Note: the PDK is modified. The flow below ran on IHP SG13G2 with a modified .lib file, in which the cells' delays, pin capacitances and power were randomly rescaled. The results are therefore not those of the original IHP SG13G2. The other PDK files (.lef, .gds, wire RC) are unchanged.

===== config.mk =====
export PLATFORM = ihp-sg13g2
export DESIGN_NAME = ram_stream_reader
export DESIGN_NICKNAME = d
export VERILOG_FILES = /design/src/rtl/ram_stream_reader_pkg.sv /design/src/rtl/ram_stream_reader_stream_fifo.sv /design/src/rtl/ram_stream_reader.sv
export SDC_FILE = /design/constraint.sdc
export NUM_CORES = 1
export LEC_CHECK = 0
export BUFFER_PORTS_ARGS = -buffer_cell sg13g2_buf_1
export CAP_MARGIN = 20
export CORE_MARGIN = 20
export CORE_UTILIZATION = 45
export CTS_CLUSTER_DIAMETER = 40
export DETAILED_ROUTE_END_ITERATION = 8
export LIB_FILES = /design/modified/sg13g2_stdcell_typ_1p20V_25C.lib
export MAX_ROUTING_LAYER = Metal4
export PLACE_DENSITY_LB_ADDON = 0.08
export SLEW_MARGIN = 40
export SYNTH_ARGS = -nofsm -noshare
export SYNTH_HDL_FRONTEND = slang
export SYNTH_HIERARCHICAL = 1
export SYNTH_SLANG_ARGS = --single-unit

===== constraint.sdc =====
create_clock -name i_clock -period 1.7 [get_ports i_clock]
set_input_delay 0.34 -clock i_clock [delete_from_list [all_inputs] [get_ports i_clock]]
set_output_delay 0.34 -clock i_clock [all_outputs]
set_load 0.05 [all_outputs]

===== src/rtl/ram_stream_reader_pkg.sv =====
// Shared constants and FSM encoding for the RAM stream reader.
package ram_stream_reader_pkg;

    localparam int ADDR_W_DEF     = 10;
    localparam int DATA_W_DEF     = 8;
    // Cycles from rd_en to valid rd_data.
    localparam int RAM_RD_LATENCY = 2;

    typedef enum logic [1:0] {
        StIdle  = 2'd0,
        StIssue = 2'd1,
        StDrain = 2'd2
    } state_e;

endpackage


===== src/rtl/ram_stream_reader_stream_fifo.sv =====
// Show-ahead FIFO with occupancy output and synchronous flush.
module ram_stream_reader_stream_fifo #(
    parameter int WIDTH = 10,
    parameter int DEPTH = 4,
    parameter int CNT_W = $clog2(DEPTH + 1)
) (
    input  logic             i_clock,
    input  logic             i_reset_n,
    input  logic             i_flush,
    input  logic             i_push,
    input  logic [WIDTH-1:0] i_push_data,
    input  logic             i_pop,
    output logic             o_valid,
    output logic [WIDTH-1:0] o_data,
    output logic [CNT_W-1:0] o_count
);

    localparam int PTR_W = (DEPTH > 1) ? $clog2(DEPTH) : 1;
    localparam logic [PTR_W-1:0] PTR_LAST = PTR_W'(DEPTH - 1);
    localparam logic [CNT_W-1:0] CNT_FULL = CNT_W'(DEPTH);

    logic [WIDTH-1:0] r_mem [DEPTH];
    logic [PTR_W-1:0] r_wr_ptr;
    logic [PTR_W-1:0] r_rd_ptr;
    logic [CNT_W-1:0] r_count;

    logic w_empty;
    logic w_full;
    logic w_pop;
    logic w_push;

    assign w_empty = (r_count == '0);
    assign w_full  = (r_count == CNT_FULL);
    assign w_pop   = i_pop && !w_empty;
    // A push into a full FIFO is legal when the head leaves in the same cycle.
    assign w_push  = i_push && (!w_full || w_pop);

    // Pointer and occupancy bookkeeping.
    always_ff @(posedge i_clock or negedge i_reset_n) begin
        if (!i_reset_n) begin
            r_wr_ptr <= '0;
            r_rd_ptr <= '0;
            r_count  <= '0;
        end else if (i_flush) begin
            r_wr_ptr <= '0;
            r_rd_ptr <= '0;
            r_count  <= '0;
        end else begin
            if (w_push) begin
                r_wr_ptr <= (r_wr_ptr == PTR_LAST) ? '0 : r_wr_ptr + PTR_W'(1);
            end
            if (w_pop) begin
                r_rd_ptr <= (r_rd_ptr == PTR_LAST) ? '0 : r_rd_ptr + PTR_W'(1);
            end
            if (w_push && !w_pop) begin
                r_count <= r_count + CNT_W'(1);
            end else if (!w_push && w_pop) begin
                r_count <= r_count - CNT_W'(1);
            end
        end
    end

    // Storage array; no reset needed since the output is gated by occupancy.
    always_ff @(posedge i_clock) begin
        if (w_push && !i_flush) begin
            r_mem[r_wr_ptr] <= i_push_data;
        end
    end

    assign o_valid = !w_empty;
    assign o_data  = w_empty ? '0 : r_mem[r_rd_ptr];
    assign o_count = r_count;

endmodule


===== src/rtl/ram_stream_reader.sv =====
// Scans a latency-2 RAM from address 0 upward and streams the words out
// through a credit-limited skid FIFO.
module ram_stream_reader
    import ram_stream_reader_pkg::*;
#(
    parameter int ADDR_W     = ADDR_W_DEF,
    parameter int DATA_W     = DATA_W_DEF,
    parameter int NUM_WORDS  = 1024,
    parameter int FIFO_DEPTH = 4
) (
    input  logic              i_clock,
    input  logic              i_reset_n,
    input  logic              i_start,
    input  logic              i_abort,
    output logic              o_busy,
    output logic              o_done,
    output logic              o_rd_en,
    output logic [ADDR_W-1:0] o_rd_addr,
    input  logic [DATA_W-1:0] i_rd_data,
    output logic              o_out_valid,
    input  logic              i_out_ready,
    output logic [DATA_W-1:0] o_out_data,
    output logic              o_out_first,
    output logic              o_out_last
);

    localparam int LAT   = RAM_RD_LATENCY;
    localparam int OCC_W = $clog2(FIFO_DEPTH + 1);
    localparam int CR_W  = OCC_W + 2;
    localparam int CNT_W = ADDR_W + 1;
    localparam logic [CNT_W-1:0] LAST_IDX = CNT_W'(NUM_WORDS - 1);

    state_e            r_state;
    logic [CNT_W-1:0]  r_cnt;          // address of the next read to issue
    logic [ADDR_W-1:0] r_rd_addr;
    logic              r_rd_en;
    logic [1:0]        r_rd_tag;       // {last, first} of the read on the RAM port
    logic [LAT-1:0]    r_pipe_vld;
    logic [1:0]        r_pipe_tag [LAT];

    logic [OCC_W-1:0]  w_occ;
    logic [DATA_W+1:0] w_fifo_data;
    logic              w_pop;
    logic              w_push;
    logic [CR_W-1:0]   w_committed;
    logic              w_credit_ok;
    logic              w_issue;
    logic [CNT_W-1:0]  w_issue_idx;
    logic              w_issue_last;
    logic              w_issue_first;

    // Words already owed to the FIFO: stored, on the RAM port, or in the latency pipe.
    always_comb begin
        w_committed = CR_W'(w_occ) + CR_W'(r_rd_en);
        for (int i = 0; i < LAT; i++) begin
            w_committed = w_committed + CR_W'(r_pipe_vld[i]);
        end
    end

    assign w_pop         = o_out_valid && i_out_ready;
    assign w_push        = r_pipe_vld[LAT-1];
    assign w_credit_ok   = (w_committed - CR_W'(w_pop)) < CR_W'(FIFO_DEPTH);
    assign w_issue       = !i_abort && w_credit_ok &&
                           ((r_state == StIssue) || ((r_state == StIdle) && i_start));
    assign w_issue_idx   = (r_state == StIdle) ? '0 : r_cnt;
    assign w_issue_last  = (w_issue_idx == LAST_IDX);
    assign w_issue_first = (w_issue_idx == '0);
    assign o_done        = w_pop && o_out_last && (r_state == StDrain) && !i_abort;

    // Scan FSM, read issue, address counter and RAM latency tracking.
    always_ff @(posedge i_clock or negedge i_reset_n) begin
        if (!i_reset_n) begin
            r_state    <= StIdle;
            r_cnt      <= '0;
            r_rd_addr  <= '0;
            r_rd_en    <= 1'b0;
            r_rd_tag   <= '0;
            r_pipe_vld <= '0;
            for (int i = 0; i < LAT; i++) begin
                r_pipe_tag[i] <= '0;
            end
        end else if (i_abort) begin
            r_state    <= StIdle;
            r_cnt      <= '0;
            r_rd_addr  <= '0;
            r_rd_en    <= 1'b0;
            r_rd_tag   <= '0;
            r_pipe_vld <= '0;
            for (int i = 0; i < LAT; i++) begin
                r_pipe_tag[i] <= '0;
            end
        end else begin
            r_rd_en       <= w_issue;
            r_pipe_vld[0] <= r_rd_en;
            r_pipe_tag[0] <= r_rd_tag;
            for (int i = 1; i < LAT; i++) begin
                r_pipe_vld[i] <= r_pipe_vld[i-1];
                r_pipe_tag[i] <= r_pipe_tag[i-1];
            end
            if (w_issue) begin
                r_rd_addr <= w_issue_idx[ADDR_W-1:0];
                r_cnt     <= w_issue_idx + CNT_W'(1);
                r_rd_tag  <= {w_issue_last, w_issue_first};
            end
            case (r_state)
                StIdle: begin
                    if (w_issue) begin
                        r_state <= w_issue_last ? StDrain : StIssue;
                    end
                end
                StIssue: begin
                    if (w_issue && w_issue_last) begin
                        r_state <= StDrain;
                    end
                end
                StDrain: begin
                    if (o_done) begin
                        r_state   <= StIdle;
                        r_cnt     <= '0;
                        r_rd_addr <= '0;
                    end
                end
                default: r_state <= StIdle;
            endcase
        end
    end

    ram_stream_reader_stream_fifo #(
        .WIDTH (DATA_W + 2),
        .DEPTH (FIFO_DEPTH),
        .CNT_W (OCC_W)
    ) u_fifo (
        .i_clock     (i_clock),
        .i_reset_n   (i_reset_n),
        .i_flush     (i_abort),
        .i_push      (w_push),
        .i_push_data ({r_pipe_tag[LAT-1], i_rd_data}),
        .i_pop       (w_pop),
        .o_valid     (o_out_valid),
        .o_data      (w_fifo_data),
        .o_count     (w_occ)
    );

    assign o_busy      = (r_state != StIdle);
    assign o_rd_en     = r_rd_en;
    assign o_rd_addr   = r_rd_addr;
    assign o_out_data  = w_fifo_data[DATA_W-1:0];
    assign o_out_first = w_fifo_data[DATA_W];
    assign o_out_last  = w_fifo_data[DATA_W+1];

endmodule


===== ihp-sg13g2_excerpts/config.mk =====
# Some lines of ihp-sg13g2/config.mk
# The design's config.mk overrides what is set with ?=.
export DONT_USE_CELLS += \
sg13g2_lgcp_1 \
sg13g2_sighold \
sg13g2_slgcp_1 \
sg13g2_dfrbp_2
export IO_PLACER_V ?= Metal2
export IO_PLACER_H ?= Metal3
export CORE_MARGIN ?= 17.5
export PLACE_DENSITY ?= 0.65
export MIN_ROUTING_LAYER    ?= Metal2
export MAX_ROUTING_LAYER    ?= Metal5

===== ihp-sg13g2_excerpts/tech.lef =====
# Some lines of ihp-sg13g2/lef/sg13g2_tech.lef
LAYER Metal2
  TYPE ROUTING ;
  DIRECTION VERTICAL ;
  PITCH 0.48 ;
  WIDTH 0.20 ;
END Metal2
LAYER Metal3
  TYPE ROUTING ;
  DIRECTION HORIZONTAL ;
  PITCH 0.42 ;
  WIDTH 0.20 ;
END Metal3
LAYER Metal4
  TYPE ROUTING ;
  DIRECTION VERTICAL ;
  PITCH 0.48 ;
  WIDTH 0.20 ;
END Metal4
LAYER Metal5
  TYPE ROUTING ;
  DIRECTION HORIZONTAL ;
  PITCH 0.42 ;
  WIDTH 0.20 ;
END Metal5
# Some lines of ihp-sg13g2/lef/sg13g2_stdcell.lef
SITE CoreSite
  CLASS CORE ;
  SIZE 0.48 BY 3.78 ;
END CoreSite

===== ihp-sg13g2_excerpts/setRC.tcl =====
# Some lines of ihp-sg13g2/setRC.tcl
# kohm/um and pF/um, for estimates until the routed wires are extracted.
set_layer_rc -layer Metal2 -resistance 2.53519E-03 -capacitance 1.69121E-04
set_layer_rc -layer Metal3 -resistance 1.54329E-03 -capacitance 1.82832E-04
set_layer_rc -layer Metal4 -resistance 6.31424E-04 -capacitance 1.66454E-04
set_layer_rc -layer Metal5 -resistance 6.84051E-04 -capacitance 8.57431E-05
set_wire_rc -signal -resistance 2.07259E-03 -capacitance 1.73072E-04
set_wire_rc -clock -resistance 2.48603E-03 -capacitance 1.44812E-04

===== ihp-sg13g2_excerpts/modified/cells.lib =====
/* modified .lib: these are not the original PDK's values */
/* An excerpt, not the whole library; the values are the modified ones that the flow read. Cells:
   for some kinds of gate, the type with the most instances after synthesis (run 1). Some cells of
   the worst setup path after synthesis (run 1) are included. Some of that path's arcs have their
   delay table, with only the index points near the path's slews and loads. Where several tables fit
   an arc's edges, the slowest sets its delay; tables that set no delay on this path are left out.
   The other tables are samples, cut to their first index points. Other cells, attributes and tables
   are omitted. */
/* /design/modified/sg13g2_stdcell_typ_1p20V_25C.lib (modified) */
library (sg13g2_stdcell_typ_1p20V_25C) {
  delay_model : table_lookup;
  capacitive_load_unit (1,pf);
  leakage_power_unit : "1pW";
  time_unit : "1ns";
  voltage_unit : "1V";
  input_threshold_pct_fall : 50;
  input_threshold_pct_rise : 50;
  nom_voltage : 1.2;
  output_threshold_pct_fall : 50;
  output_threshold_pct_rise : 50;
  slew_lower_threshold_pct_fall : 20;
  slew_lower_threshold_pct_rise : 20;
  slew_upper_threshold_pct_fall : 80;
  slew_upper_threshold_pct_rise : 80;
  power_lut_template (POWER_7x7ds1) {
    variable_1 : input_transition_time;
    variable_2 : total_output_net_capacitance;
  }
  lu_table_template (TIMING_DELAY_7x7ds1) {
    variable_1 : input_net_transition;
    variable_2 : total_output_net_capacitance;
  }
  power_lut_template (passive_POWER_7x1ds1) {
    variable_1 : input_transition_time;
  }
  cell (sg13g2_a21oi_1) {
    area : 9.072;
    cell_leakage_power : 62.9624;
    pin (Y) {
      direction : "output";
      function : "!((A1*A2)+B1)";
      timing () {
        related_pin : "A1";
        timing_sense : negative_unate;
        timing_type : combinational;
        cell_rise (TIMING_DELAY_7x7ds1) {
          index_1 ("0.0186, 0.0966");
          index_2 ("0.001, 0.0234");
          values ( \
            "0.0487866, 0.185851", \
            "0.0755537, 0.219608" \
          );
        }
      }
    }
    pin (A1) {
      direction : "input";
      capacitance : 0.00283308;
    }
    pin (A2) {
      direction : "input";
      capacitance : 0.00286652;
    }
    pin (B1) {
      direction : "input";
      capacitance : 0.00270559;
    }
  }
  cell (sg13g2_and2_1) {
    area : 9.072;
    cell_leakage_power : 116.969;
    pin (X) {
      direction : "output";
      function : "(A*B)";
      internal_power () {
        related_pin : "B";
        rise_power (POWER_7x7ds1) {
          index_1 ("0.0186, 0.0966");
          index_2 ("0.001, 0.0234, 0.039");
          values ( \
            "0.0104891, 0.0110293, 0.0110325", \
            "0.0101582, 0.0106418, 0.0107711" \
          );
        }
      }
    }
    pin (A) {
      direction : "input";
      capacitance : 0.00272054;
    }
    pin (B) {
      direction : "input";
      capacitance : 0.00271365;
    }
  }
  cell (sg13g2_and3_1) {
    area : 12.7008;
    pin (X) {
      direction : "output";
      function : "(A*B*C)";
      timing () {
        related_pin : "A";
        timing_sense : positive_unate;
        timing_type : combinational;
        cell_rise (TIMING_DELAY_7x7ds1) {
          index_1 ("0.0186, 0.0966");
          index_2 ("0.001, 0.0234");
          values ( \
            "0.0557382, 0.102615", \
            "0.075454, 0.122647" \
          );
        }
      }
    }
    pin (A) {
      direction : "input";
      capacitance : 0.00271322;
    }
    pin (B) {
      direction : "input";
      capacitance : 0.00269042;
    }
    pin (C) {
      direction : "input";
      capacitance : 0.00269905;
    }
  }
  cell (sg13g2_buf_1) {
    area : 7.2576;
    cell_leakage_power : 78.3251;
    pin (X) {
      direction : "output";
      function : "A";
    }
    pin (A) {
      direction : "input";
      capacitance : 0.00294241;
    }
  }
  cell (sg13g2_buf_8) {
    area : 23.5872;
    pin (X) {
      direction : "output";
      function : "A";
      timing () {
        related_pin : "A";
        timing_sense : positive_unate;
        timing_type : combinational;
        cell_fall (TIMING_DELAY_7x7ds1) {
          index_1 ("0.0186, 0.0966");
          index_2 ("0.001, 0.1872");
          values ( \
            "0.0655624, 0.133727", \
            "0.104206, 0.173629" \
          );
        }
      }
    }
    pin (A) {
      direction : "input";
      capacitance : 0.0111355;
    }
  }
  cell (sg13g2_dfrbpq_1) {
    area : 48.9888;
    cell_leakage_power : 321.625;
    pin (Q) {
      direction : "output";
      function : "IQ";
      timing () {
        related_pin : "CLK";
        timing_sense : non_unate;
        timing_type : rising_edge;
        cell_rise (TIMING_DELAY_7x7ds1) {
          index_1 ("0.0186, 0.0966");
          index_2 ("0.0234, 0.039, 0.0648");
          values ( \
            "0.221556, 0.264872, 0.336742", \
            "0.259702, 0.303134, 0.374646" \
          );
        }
      }
    }
    pin (CLK) {
      direction : "input";
      capacitance : 0.00315744;
      internal_power () {
        rise_power (passive_POWER_7x1ds1) {
          index_1 ("0.0186, 0.0966");
          values ( \
            "0.0117096, 0.0113001" \
          );
        }
      }
    }
    pin (D) {
      direction : "input";
      capacitance : 0.00161837;
    }
    pin (RESET_B) {
      direction : "input";
      capacitance : 0.00579879;
    }
    ff (IQ,IQN) {
      clear : "RESET_B'";
      clocked_on : "CLK";
      next_state : "D";
    }
  }
  cell (sg13g2_inv_1) {
    area : 5.4432;
    cell_leakage_power : 53.5527;
    pin (Y) {
      direction : "output";
      function : "!(A)";
    }
    pin (A) {
      direction : "input";
      capacitance : 0.00278143;
    }
  }
  cell (sg13g2_inv_4) {
    area : 10.8864;
    pin (Y) {
      direction : "output";
      function : "!(A)";
      timing () {
        related_pin : "A";
        timing_sense : negative_unate;
        timing_type : combinational;
        cell_rise (TIMING_DELAY_7x7ds1) {
          index_1 ("0.0186, 0.0966");
          index_2 ("0.001, 0.0936");
          values ( \
            "0.0162087, 0.0818773", \
            "0.030134, 0.123019" \
          );
        }
      }
    }
    pin (A) {
      direction : "input";
      capacitance : 0.0108845;
    }
  }
  cell (sg13g2_mux2_1) {
    area : 18.144;
    cell_leakage_power : 162.584;
    pin (X) {
      direction : "output";
      function : "(!S*A0)+(S*A1)";
      timing () {
        related_pin : "S";
        timing_sense : negative_unate;
        timing_type : combinational;
        when : "(A0 * !A1)";
        cell_fall (TIMING_DELAY_7x7ds1) {
          index_1 ("0.0186, 0.0966");
          index_2 ("0.001, 0.0234");
          values ( \
            "0.0928667, 0.137138", \
            "0.115235, 0.159458" \
          );
        }
      }
      internal_power () {
        related_pin : "S";
        rise_power (POWER_7x7ds1) {
          index_1 ("0.0186, 0.0966");
          index_2 ("0.001, 0.0234, 0.039");
          values ( \
            "0.0084414, 0.00879535, 0.00882093", \
            "0.00835645, 0.00869246, 0.00874677" \
          );
        }
      }
    }
    pin (A0) {
      direction : "input";
      capacitance : 0.00311422;
    }
    pin (A1) {
      direction : "input";
      capacitance : 0.00323076;
    }
    pin (S) {
      direction : "input";
      capacitance : 0.00565635;
    }
  }
  cell (sg13g2_nand2_1) {
    area : 7.2576;
    cell_leakage_power : 60.1217;
    pin (Y) {
      direction : "output";
      function : "!(A*B)";
    }
    pin (A) {
      direction : "input";
      capacitance : 0.00279935;
    }
    pin (B) {
      direction : "input";
      capacitance : 0.00288878;
    }
  }
  cell (sg13g2_nand3b_1) {
    area : 12.7008;
    pin (Y) {
      direction : "output";
      function : "!(!A_N*B*C)";
      timing () {
        related_pin : "C";
        timing_sense : negative_unate;
        timing_type : combinational;
        cell_fall (TIMING_DELAY_7x7ds1) {
          index_1 ("0.3294, 0.6408, 1.263");
          index_2 ("0.001, 0.0234");
          values ( \
            "0.108969, 0.259151", \
            "0.135762, 0.324034", \
            "0.168883, 0.424855" \
          );
        }
      }
    }
    pin (A_N) {
      direction : "input";
      capacitance : 0.00215588;
    }
    pin (B) {
      direction : "input";
      capacitance : 0.0028839;
    }
    pin (C) {
      direction : "input";
      capacitance : 0.00290014;
    }
  }
  cell (sg13g2_nor2_1) {
    area : 7.2576;
    cell_leakage_power : 62.1926;
    pin (Y) {
      direction : "output";
      function : "!(A+B)";
    }
    pin (A) {
      direction : "input";
      capacitance : 0.00297987;
    }
    pin (B) {
      direction : "input";
      capacitance : 0.00286068;
    }
  }
  cell (sg13g2_nor2_2) {
    area : 10.8864;
    pin (Y) {
      direction : "output";
      function : "!(A+B)";
      timing () {
        related_pin : "A";
        timing_sense : negative_unate;
        timing_type : combinational;
        cell_fall (TIMING_DELAY_7x7ds1) {
          index_1 ("0.0186, 0.0966");
          index_2 ("0.001, 0.0234, 0.039");
          values ( \
            "0.0245906, 0.0528496, 0.0711264", \
            "0.0508455, 0.0956446, 0.118238" \
          );
        }
      }
    }
    pin (A) {
      direction : "input";
      capacitance : 0.00568725;
    }
    pin (B) {
      direction : "input";
      capacitance : 0.00549223;
    }
  }
  cell (sg13g2_o21ai_1) {
    area : 9.072;
    cell_leakage_power : 115.242;
    pin (Y) {
      direction : "output";
      function : "!((A1+A2)*B1)";
      timing () {
        related_pin : "A2";
        timing_sense : negative_unate;
        timing_type : combinational;
        cell_rise (TIMING_DELAY_7x7ds1) {
          index_1 ("0.0186, 0.0966, 0.174, 0.3294");
          index_2 ("0.001, 0.0234");
          values ( \
            "0.0619928, 0.229346", \
            "0.0931712, 0.267112", \
            "0.115055, 0.304003", \
            "0.146626, 0.372582" \
          );
        }
      }
    }
    pin (A1) {
      direction : "input";
      capacitance : 0.00367499;
    }
    pin (A2) {
      direction : "input";
      capacitance : 0.00364125;
    }
    pin (B1) {
      direction : "input";
      capacitance : 0.0034985;
    }
  }
  cell (sg13g2_or3_1) {
    area : 12.7008;
    cell_leakage_power : 68.2769;
    pin (X) {
      direction : "output";
      function : "(A+B+C)";
    }
    pin (A) {
      direction : "input";
      capacitance : 0.00303525;
    }
    pin (B) {
      direction : "input";
      capacitance : 0.00295733;
    }
    pin (C) {
      direction : "input";
      capacitance : 0.0028116;
    }
  }
  cell (sg13g2_or3_2) {
    area : 14.5152;
    pin (X) {
      direction : "output";
      function : "(A+B+C)";
      timing () {
        related_pin : "B";
        timing_sense : positive_unate;
        timing_type : combinational;
        cell_rise (TIMING_DELAY_7x7ds1) {
          index_1 ("0.174, 0.3294");
          index_2 ("0.001, 0.0468, 0.078");
          values ( \
            "0.0891169, 0.136113, 0.163168", \
            "0.116022, 0.165923, 0.192885" \
          );
        }
      }
    }
    pin (A) {
      direction : "input";
      capacitance : 0.00302526;
    }
    pin (B) {
      direction : "input";
      capacitance : 0.0029502;
    }
    pin (C) {
      direction : "input";
      capacitance : 0.00280415;
    }
  }
  cell (sg13g2_tiehi) {
    area : 7.2576;
    cell_leakage_power : 30.775;
    pin (L_HI) {
      direction : "output";
      function : "1";
    }
  }
  cell (sg13g2_xor2_1) {
    area : 14.5152;
    cell_leakage_power : 164.487;
    pin (X) {
      direction : "output";
      function : "(A^B)";
      timing () {
        related_pin : "A";
        timing_sense : non_unate;
        timing_type : combinational;
        cell_rise (TIMING_DELAY_7x7ds1) {
          index_1 ("0.0186, 0.0966");
          index_2 ("0.001, 0.0234, 0.039");
          values ( \
            "0.0364102, 0.118214, 0.17424", \
            "0.0541506, 0.138736, 0.194945" \
          );
        }
      }
    }
    pin (A) {
      direction : "input";
      capacitance : 0.00764121;
    }
    pin (B) {
      direction : "input";
      capacitance : 0.00683036;
    }
  }
}

Results with the modified .lib:
## The excerpt's cells in the synthesized netlist (run 1)

Cells by type:

| cell | count | area (µm²) |
|---|---|---|
| dfrbpq_1 | 79 | 3870.1 |
| mux2_1 | 49 | 889.1 |
| and2_1 | 28 | 254.0 |
| o21ai_1 | 22 | 199.6 |
| nor2_1 | 21 | 152.4 |
| nand2_1 | 18 | 130.6 |
| a21oi_1 | 13 | 117.9 |
| buf_1 | 11 | 79.8 |
| inv_1 | 11 | 59.9 |
| and3_1 | 5 | 63.5 |
| nand3b_1 | 4 | 50.8 |
| or3_1 | 4 | 50.8 |
| buf_8 | 2 | 47.2 |
| xor2_1 | 2 | 29.0 |
| nor2_2 | 2 | 21.8 |
| or3_2 | 1 | 14.5 |
| inv_4 | 1 | 10.9 |
| tiehi | 1 | 7.3 |
| other types (20) | 113 | 1507.6 |
| total | 387 | 7556.8 |

## Worst setup path after synthesis (run 1), arc by arc

No wires, ideal clock.

| start of the path | value |
|---|---|
| path type | register to register |
| launch clock arrival | 0.0000 ns |

Arcs:

| cell | pins | edge in and out | input transition (ns) | fanout | load capacitance (pF) | cell delay (ns) |
|---|---|---|---|---|---|---|
| dfrbpq_1 | CLK -> Q | rise -> rise | 0.0000 | 16 | 0.0464 | 0.2762 |
| or3_2 | B -> X | rise -> rise | 0.1950 | 4 | 0.0117 | 0.1038 |
| buf_1 | A -> X | rise -> rise | 0.0275 | 12 | 0.0802 | 0.2888 |
| nand3b_1 | C -> Y | rise -> fall | 0.3464 | 5 | 0.0169 | 0.2183 |
| o21ai_1 | A2 -> Y | fall -> rise | 0.1648 | 7 | 0.0204 | 0.2744 |
| and3_1 | C -> X | rise -> rise | 0.2571 | 3 | 0.0084 | 0.1213 |
| and3_1 | A -> X | rise -> rise | 0.0346 | 1 | 0.0113 | 0.0814 |
| buf_8 | A -> X | rise -> rise | 0.0401 | 6 | 0.0237 | 0.0782 |
| nor2_2 | A -> Y | rise -> fall | 0.0273 | 1 | 0.0110 | 0.0409 |
| buf_8 | A -> X | fall -> fall | 0.0480 | 10 | 0.0591 | 0.1016 |
| inv_4 | A -> Y | fall -> rise | 0.0398 | 2 | 0.0073 | 0.0250 |
| mux2_1 | S -> X | rise -> fall | 0.0185 | 1 | 0.0016 | 0.0941 |

| at the end point | value |
|---|---|
| arrival | 1.7040 ns |
| data required time | 1.5816 ns |
| setup slack | -0.1224 ns |

Results with the modified .lib:
==> results of run 1 <==
-- layout make-up --
class	count	share of cell area (%)
clock buffer	18	4.63
inverter	12	0.817
timing repair buffer	82	7.37
tie	40	3.35
multi-input combinational	274	39.1
sequential	79	44.7
-- logic make-up (layout without fill, tap and decap cells) --
family / after synthesis / after routing
AO/OA/AOI/OAI: 56 / 56
XOR/XNOR: 3 / 3
buffers and inverters: 33 / 112
flip-flops: 79 / 79
multiplexers: 60 / 60
other: 1 / 40
AND/OR/NAND/NOR: 155 / 155
-- power by group --
group          switching, W  internal [W]
Clock              0.000551      0.000736
Combinational      0.000150      0.000135
Sequential        0.0000386       0.00279
-- worst max-delay path: cells and delay by family (launching register included) --
family | cells | cell delay [ns]
buffers and inverters | 2 | 0.42
flip-flops | 1 | 0.22
multiplexers | 1 | 0.19
AND/OR/NAND/NOR | 1 | 0.05
-- through the flow --
step                utilization [%]  power [W]
floorplan                         -    0.00306
global placement               51.2    0.00314
detailed placement             51.2    0.00314
CTS                            53.7    0.00443
global route                   53.8    0.00453
finish                         53.8    0.00440
-- registers in the layout (all words and copies together), names as in the netlist, 3 cells and up --
| name | cells |
|---|---|
| u_fifo/o_count | 3 |
| r_cnt | 11 |
| u_fifo/r_mem | 40 |
| o_rd_addr | 10 |
| r_pipe_tag | 4 |
-- cells in the final DEF, fill, tap and decap left out, types with 7 or more instances in the layout --
cell / synthesis / routed
a21o_1: 12 / 12
nor4_1: 7 / 7
inv_1: 11 / 11
buf_1: 11 / 74
nand3_1: 13 / 13
o21ai_1: 22 / 22
nand2b_1: 7 / 7
nand2_1: 18 / 18
buf_2: 4 / 7
nor2b_1: 9 / 9
and2_1: 28 / 28
dfrbpq_1: 79 / 78
buf_8: 2 / 18
tiehi: 1 / 40
nand4_1: 14 / 14
nor3_1: 12 / 12
mux4_1: 10 / 10
mux2_1: 49 / 49
nor2_1: 21 / 21
a21oi_1: 13 / 13
-- layer usage --
metal / vias up / track usage (%) / routed length, microns
Metal5: - / - / 0
Metal4: 0 / 0 / 310
Metal3: 62 / 9.41 / 5560
Metal2: 1424 / 18.0 / 7620
Metal1: 1665 / - / -
-- repair_timing --
item                                    CTS  global route
hold buffers                              0             0
gates cloned                              0             0
resized for setup                         1             2
endpoints found under the setup margin    7             8
pin swaps                                 0             0
-- cell usage after synthesis (all sizes together) --
library cell / n / share of area (%)
a21o: 12 / 2.0
a21oi: 15 / 1.9
a221oi: 3 / 0.58
a22oi: 4 / 0.57
and2: 28 / 3.4
and3: 5 / 0.84
and4: 5 / 0.98
buf: 21 / 2.9
dfrbpq: 79 / 51
inv: 12 / 0.94
mux2: 50 / 12
mux4: 10 / 5.0
nand2: 18 / 1.7
nand2b: 7 / 0.84
nand3: 13 / 1.6
nand3b: 4 / 0.67
nand4: 14 / 2.0
nor2: 23 / 2.3
nor2b: 9 / 1.1
nor3: 13 / 1.7
nor4: 7 / 1.0
o21ai: 22 / 2.6
or2: 4 / 0.50
or3: 5 / 0.86
tiehi: 1 / 0.096
xnor2: 1 / 0.19
xor2: 2 / 0.38
-- worst max-delay path by stage --
stage,startpoint,end,slack (ns),cells past startpoint
2_1_floorplan,u_fifo/o_count[1]$_DFFE_PN0P_,r_rd_tag[0]$_DFFE_PN0P_,0.02,11
3_3_place_gp,i_out_ready,r_cnt[1]$_DFF_PN0_,0.17,8
3_5_place_dp,i_out_ready,r_cnt[1]$_DFF_PN0_,0.12,8
4_1_cts,u_fifo/r_rd_ptr[1]$_DFFE_PN0P_,o_out_first,0.02,4
5_1_grt,u_fifo/r_rd_ptr[0]$_DFFE_PN0P_,o_out_first,0.01,4
6_report,u_fifo/r_rd_ptr[0]$_DFFE_PN0P_,o_out_data[5],0.09,4
==> impl_metrics.ini, run 1 <==
[status]
status = finished, violations left
violations = fanout limit

[critical_path]
r2r-end = r_cnt[0]$_DFF_PN0_
reg2reg_depth = 9
path_class = reg -> out
crit_path_cell_trace = buf_2, mux4_1, and2_1, buf_1
crit_fanout = 7
cpPeakStageDelay_ns = 0.24
cp.arrival_ns = 1.27
endpoint_kind = output port
r2r_start = u_fifo/o_count[0]$_DFFE_PN0P_
required_ns = 1.36
cp-start-kind = flip-flop
r2r_slack_ns = 0.16
slowest_stage = buf_2

[grt]
antenna_found_initial = 0
grt_pass1_vias = 3317
grt_max_degree = 17
grt_pass1_wl_microns = 21500
grt_use_total_pct = 9.17
grt-ovfl-total = 0

[clocking]
h-tree-depth = 4
cts_setup_buffers = 0
cts.reportedPaths.clkPinSlew_ns = 0.04
cts_buffer_depth = 2
tritoncts = built
cts-root-buf = buf_4
insertion_delay_ns = 0.39
cts_buffers = 17
clock_sinks = 79

[place]
place_inst = 487
pre_cts_ws_ns = 0.118
dpl-instance-area_sq_um = 8250
io_buffers = 36
place.gp.congestion = 0.576
dp_hpwl_microns = 10300

[power]
powerDensity_nw_per_um2 = 508
vdd_ir_drop_max_mv = 4.29
p_leak_nw = 283

[sta]
holdWs_ns = 0.147
finalSetupViolations = 0
fin_setup_tns_ns = 0
slew_headroom_pct = 85.4
drv_slew = 0
worst_slack_ns = 0.0852
fin_crit_ns = 1.61
timing.final.crit_share_pct = 95.0
max_freq_ghz = 0.619
worst_pin_slew_ns = 0.365
rsz0062_at_grt = false
skew_ns = 0.00485
hold_viol = 0
drv_fanout = 1

[synthesis]
synth_area_sq_um = 7560
synthCells = 387
synth-compound-area-share_pct = 7.75
synthSimpleGateAreaFrac_pct = 19.4
seq_area_frac_synth_pct = 51.2
synth_mux_area_share_pct = 17.1
synth_warnings = 4
ys_seq_elements = 79
synth_comb_area_leader = simple AND/OR/NAND/NOR gates
synth_xor_area_share_pct = 0.576
ys_types = 38
avgSynthCellArea_sq_um = 19.5

[floorplan]
die_width_microns = 170
io_pins = 37
rows = 33
tapCellCount = 0
die_area_sq_um = 28800
core-area_sq_um = 16100
die_h_microns = 170
initial_core_util_pct = 46.9

[layout]
fin_nets = 519
final_cells = 505
area_delta_synth_final_pct = 14.6
final_area_sq_um = 8660
seq_area_sq_um = 3870
fillCellCount = 908
multiInputGateArea_sq_um = 3390
diodes = 0
drive_above_1_share_pct = 7.33

[worst_hold_path]
holdCritStartpoint = i_rd_data[0]
hold_depth = 2
hold_class = in -> reg
min_to = u_fifo/r_mem[2][0]$_DFFE_PP_

[detailed_routing]
drc = 0
drt_iter0_drc = 158
drt-pass1-iter-count = 4
wl_per_cell_microns = 26.7
via_per_inst = 6.24
num_vias = 3151
antenna_left = 0
wl_microns = 13500

[run]
cap_violations = 0
No activity file was read; power rests on OpenSTA's default activity.
==> run 2, diff against run 1 <==
ABC_CLOCK_PERIOD_IN_PS = 1700   (was unset)
CORE_ASPECT_RATIO = 0.5   (was unset)
Results with the modified .lib:
==> impl_metrics.ini, run 2 (synthesized netlist as in run 1, its figures left out) <==
[status]
status = finished, violations left
violations = fanout limit

[critical_path]
required_ns = 1.36
cp_top_family = simple AND/OR/NAND/NOR gates
r2r_slack_ns = 0.14
r2r_start = u_fifo/o_count[0]$_DFFE_PN0P_
slowest_stage = dfrbpq_1
cp-start-kind = flip-flop
cp.arrival_ns = 1.26
crit_fanout = 8
r2r-end = r_rd_tag[0]$_DFFE_PN0P_
crit_path_cell_trace = or3_2, and2_1, buf_1, nand2_1, nor2_1, buf_2
endpoint_kind = output port
reg2reg_depth = 9
cpPeakStageDelay_ns = 0.24
critPathBufInv = 2
path_class = reg -> out

[worst_hold_path]
hold_depth = 2
hold_class = in -> reg
holdCritStartpoint = i_rd_data[0]
min_to = u_fifo/r_mem[3][0]$_DFFE_PP_

[floorplan]
tapCellCount = 0
rows = 23
initial_core_util_pct = 47.5
core-area_sq_um = 15900
die_area_sq_um = 29400
die_h_microns = 132
die_width_microns = 223
io_pins = 37

[grt]
antenna_found_initial = 0
grt_max_degree = 17
grt_pass1_wl_microns = 22100
grt-ovfl-total = 0
grt_pass1_vias = 3369
grt_use_total_pct = 8.97

[sta]
drv_fanout = 1
slew_headroom_pct = 87.8
rsz0062_at_grt = false
fin_crit_ns = 1.60
worst_pin_slew_ns = 0.307
fin_setup_tns_ns = 0
drv_slew = 0
finalSetupViolations = 0
hold_viol = 0
max_freq_ghz = 0.625
timing.final.crit_share_pct = 94.2
skew_ns = 0.0138

[clocking]
insertion_delay_ns = 0.35
clock_sinks = 79
cts_buffer_depth = 2
cts-root-buf = buf_8
tritoncts = built
cts_setup_buffers = 0
cts.reportedPaths.clkPinSlew_ns = 0.03
h-tree-depth = 4
hold_buffers = 0
cts_buffers = 17

[detailed_routing]
drt-pass1-iter-count = 4
num_vias = 3229
antenna_left = 0
drc = 0
wl_per_cell_microns = 27.7
wl_microns = 13900
drt_iter0_drc = 220
via_per_inst = 6.45

[layout]
fin_nets = 515
fin_util_pct = 56.7
diodes = 0
final_common_cell = dfrbpq_1
top_register = u_fifo/r_mem
area_delta_synth_final_pct = 19.4
drive_above_1_share_pct = 8.18
largest_reg_flops = 40
layout_common_cells = dfrbpq_1 (79), buf_1 (65), mux2_1 (49)
final_area_sq_um = 9020

[power]
vdd_ir_drop_max_mv = 6.53
p_leak_nw = 274
p_total_w = 0.00526
powerDensity_nw_per_um2 = 583

[place]
place.gp.congestion = 0.628
dpl-instance-area_sq_um = 8240
io_buffers = 36
dp_hpwl_microns = 10400

[run]
cap_violations = 0
-- run 2: worst max-delay path by stage --
stage,from,to,cells past startpoint
finish,u_fifo/o_count[0]$_DFFE_PN0P_,o_done,6
global route,u_fifo/o_count[1]$_DFFE_PN0P_,o_rd_addr[8]$_DFF_PN0_,8
CTS,u_fifo/o_count[0]$_DFFE_PN0P_,o_done,6
detailed placement,i_out_ready,r_cnt[1]$_DFF_PN0_,8
global placement,i_out_ready,r_cnt[1]$_DFF_PN0_,8
floorplan,u_fifo/o_count[1]$_DFFE_PN0P_,r_rd_tag[0]$_DFFE_PN0P_,11
-- run 2: area by class of cell --
| class | instances | area (sq um) |
|---|---|---|
| Fill cell | 849 | 6880 |
| Clock buffer | 18 | 758 |
| Inverter | 12 | 70.8 |
| Sequential cell | 79 | 3870 |
| Multi-Input combinational cell | 274 | 3390 |
| Timing Repair Buffer | 78 | 644 |
| Tie cell | 40 | 290 |
-- run 2: power breakdown --
| part | internal [W] | switching (W) | total [W] |
|---|---|---|---|
| combinational | 0.000138 | 0.000152 | 0.000290 |
| clock | 0.00145 | 0.000691 | 0.00214 |
| sequential | 0.00279 | 0.0000394 | 0.00283 |
-- run 2: what timing repair did --
item / in CTS / in global routing
pin swaps: 0 / 1
setup endpoints to repair: 8 / 10
resized for setup: 1 / 4
hold endpoints to repair: 0 / 0
-- run 2: per-layer routing --
layer / global-route usage (%) / vias up / routed length (microns)
Metal2: 16.2 / 1473 / 7150
Metal5: - / - / 0
Metal1: - / 1657 / -
Metal3: 10.3 / 99 / 6190
Metal4: 0.0910 / 0 / 512
-- run 2: metrics by stage --
stage	instances	worst slack [ns]	hold WS [ns]
3_3_place_gp	483	0.117	0.254
4_1_cts	501	0.0132	0.163
6_report	501	0.0991	0.187
3_5_place_dp	483	0.107	0.258
5_1_grt	501	0.00123	0.159
2_1_floorplan	426	0.0239	0.250
==> run 3, diff against run 2 <==
ABC_CLOCK_PERIOD_IN_PS = 1400   (was 1700)
REMOVE_ABC_BUFFERS = 1   (was unset)
clock period = 1.4 ns   (was 1.7 ns; I/O delays follow)
Results with the modified .lib:
==> impl_metrics.ini, run 3 (synthesized netlist as in run 1, its figures left out) <==
[layout]
final_cells = 531
seq_area_sq_um = 3880
drive_above_1_share_pct = 15.1
top_register = u_fifo/r_mem
diodes = 0
final_common_cell = dfrbpq_1
largest_reg_flops = 40
fillCellCount = 785
layout_common_cells = dfrbpq_1 (75), buf_1 (70), mux2_1 (49)
area_delta_synth_final_pct = 26.7
multiInputGateArea_sq_um = 3420
fin_nets = 545

[worst_hold_path]
hold_depth = 2
min_to = u_fifo/r_mem[3][2]$_DFFE_PP_
holdCritStartpoint = i_rd_data[2]
hold_class = in -> reg

[sta]
slew_headroom_pct = 88.0
rsz0062_at_grt = true
skew_ns = 0.0178
drv_slew = 0
holdWs_ns = 0.126
max_freq_ghz = 0.724
worst_pin_slew_ns = 0.300
fin_crit_ns = 1.38
timing.final.crit_share_pct = 98.7
drv_fanout = 1
finalSetupViolations = 0
hold_viol = 0

[place]
place_inst = 500
place.gp.congestion = 0.608
dp_hpwl_microns = 10600
io_buffers = 36

[critical_path]
r2r_slack_ns = 0.06
r2r-end = r_cnt[1]$_DFF_PN0_
reg2reg_depth = 8
cp.arrival_ns = 1.10
endpoint_kind = output port
cp-start-kind = flip-flop
r2r_start = u_fifo/o_count[1]$_DFFE_PN0P_
path_class = reg -> out
crit_fanout = 4
required_ns = 1.12

[floorplan]
die_area_sq_um = 29400
rows = 23
die_width_microns = 223
io_pins = 37
core-area_sq_um = 15900
die_h_microns = 132
tapCellCount = 0
initial_core_util_pct = 47.5

[clocking]
cts_buffers = 17
clock_sinks = 79
cts-root-buf = buf_8
cts.reportedPaths.clkPinSlew_ns = 0.03
h-tree-depth = 4
cts_buffer_depth = 2
tritoncts = built
insertion_delay_ns = 0.35

[power]
combPwrFrac_pct = 6.1
p_total_w = 0.00643
power_frac_clock_pct = 40.4
p_switching_w = 0.00108
p_leak_nw = 269
powerDensity_nw_per_um2 = 671
power.internal_w = 0.00535
seq_power_share_pct = 53.5
swShare_pct = 16.8
vdd_ir_drop_max_mv = 7.98

[detailed_routing]
drt_iter0_drc = 168
wl_per_cell_microns = 26.4
via_per_inst = 6.25
wl_microns = 14000
antenna_left = 0
drt-pass1-iter-count = 4
drc = 0
num_vias = 3319

[grt]
grt_max_degree = 17
grt_pass1_wl_microns = 22500
grt-ovfl-total = 0
grt_pass1_vias = 3498
antenna_found_initial = 0
grt_use_total_pct = 9.07

[status]
status = finished, violations left
violations = fanout limit

[run]
cap_violations = 0
## run 3: routing by layer
metal	GRT usage (%)	vias up	wire length [microns]
Metal1	-	1717	-
Metal3	10.6	89	6200
Metal5	-	-	0
Metal2	16.0	1513	7420
Metal4	0.121	0	418
## run 3: worst max path at each step
stage,end,slack (ns),depth (start not counted),start
floorplan,o_rd_addr[1]$_DFF_PN0_,-0.31,7,u_fifo/o_count[1]$_DFFE_PN0P_
global placement,r_cnt[1]$_DFF_PN0_,0.006,8,i_abort
detailed placement,r_cnt[1]$_DFF_PN0_,-0.03,8,i_abort
CTS,r_cnt[9]$_DFF_PN0_,0.003,9,u_fifo/o_count[1]$_DFFE_PN0P_
global route,o_done,-0.07,7,u_fifo/o_count[1]$_DFFE_PN0P_
finish,o_done,0.02,7,u_fifo/o_count[1]$_DFFE_PN0P_
## run 3: what timing repair did
item	CTS	global route
setup buffers	4	9
pin swaps	2	11
endpoints found under the setup margin	11	35
gates resized for setup	23	11
hold buffers	0	0
## run 3: final cells by class
cell class / count / share of cell area, %
Sequential cell: 79 / 40.5
Multi-Input combinational cell: 274 / 35.7
Timing Repair Buffer: 108 / 12.1
Clock buffer: 18 / 7.92
Tie cell: 40 / 3.03
Inverter: 12 / 0.758
## run 3: power groups by stage
stage / clock network, W / registers, W / logic [W]
global route: 0.00273 / 0.00345 / 0.000426
finish: 0.00260 / 0.00344 / 0.000391
CTS: 0.00264 / 0.00344 / 0.000382
global placement: 0 / 0.00346 / 0.000362
detailed placement: 0 / 0.00347 / 0.000370
floorplan: 0 / 0.00346 / 0.000233
## run 3: metrics by stage
stage	cell area, sq um	worst slack [ns]	setup TNS [ns]	util, %
finish	9580	0.0181	0	60.2
global route	9580	-0.0747	-0.768	60.2
CTS	9480	0.00335	0	59.6
detailed placement	8560	-0.0316	-0.119	53.8
global placement	8560	0.00607	0	53.8
floorplan	7620	-0.309	-7.91	-
## run 3: critical path: stages (launching register included)
cell and delay [ns]:
dfrbpq_2 0.20, or3_2 0.08, and2_2 0.09, buf_8 0.08, buf_8 0.07, nand2_2 0.04, nor2_2 0.08, buf_8 0.11
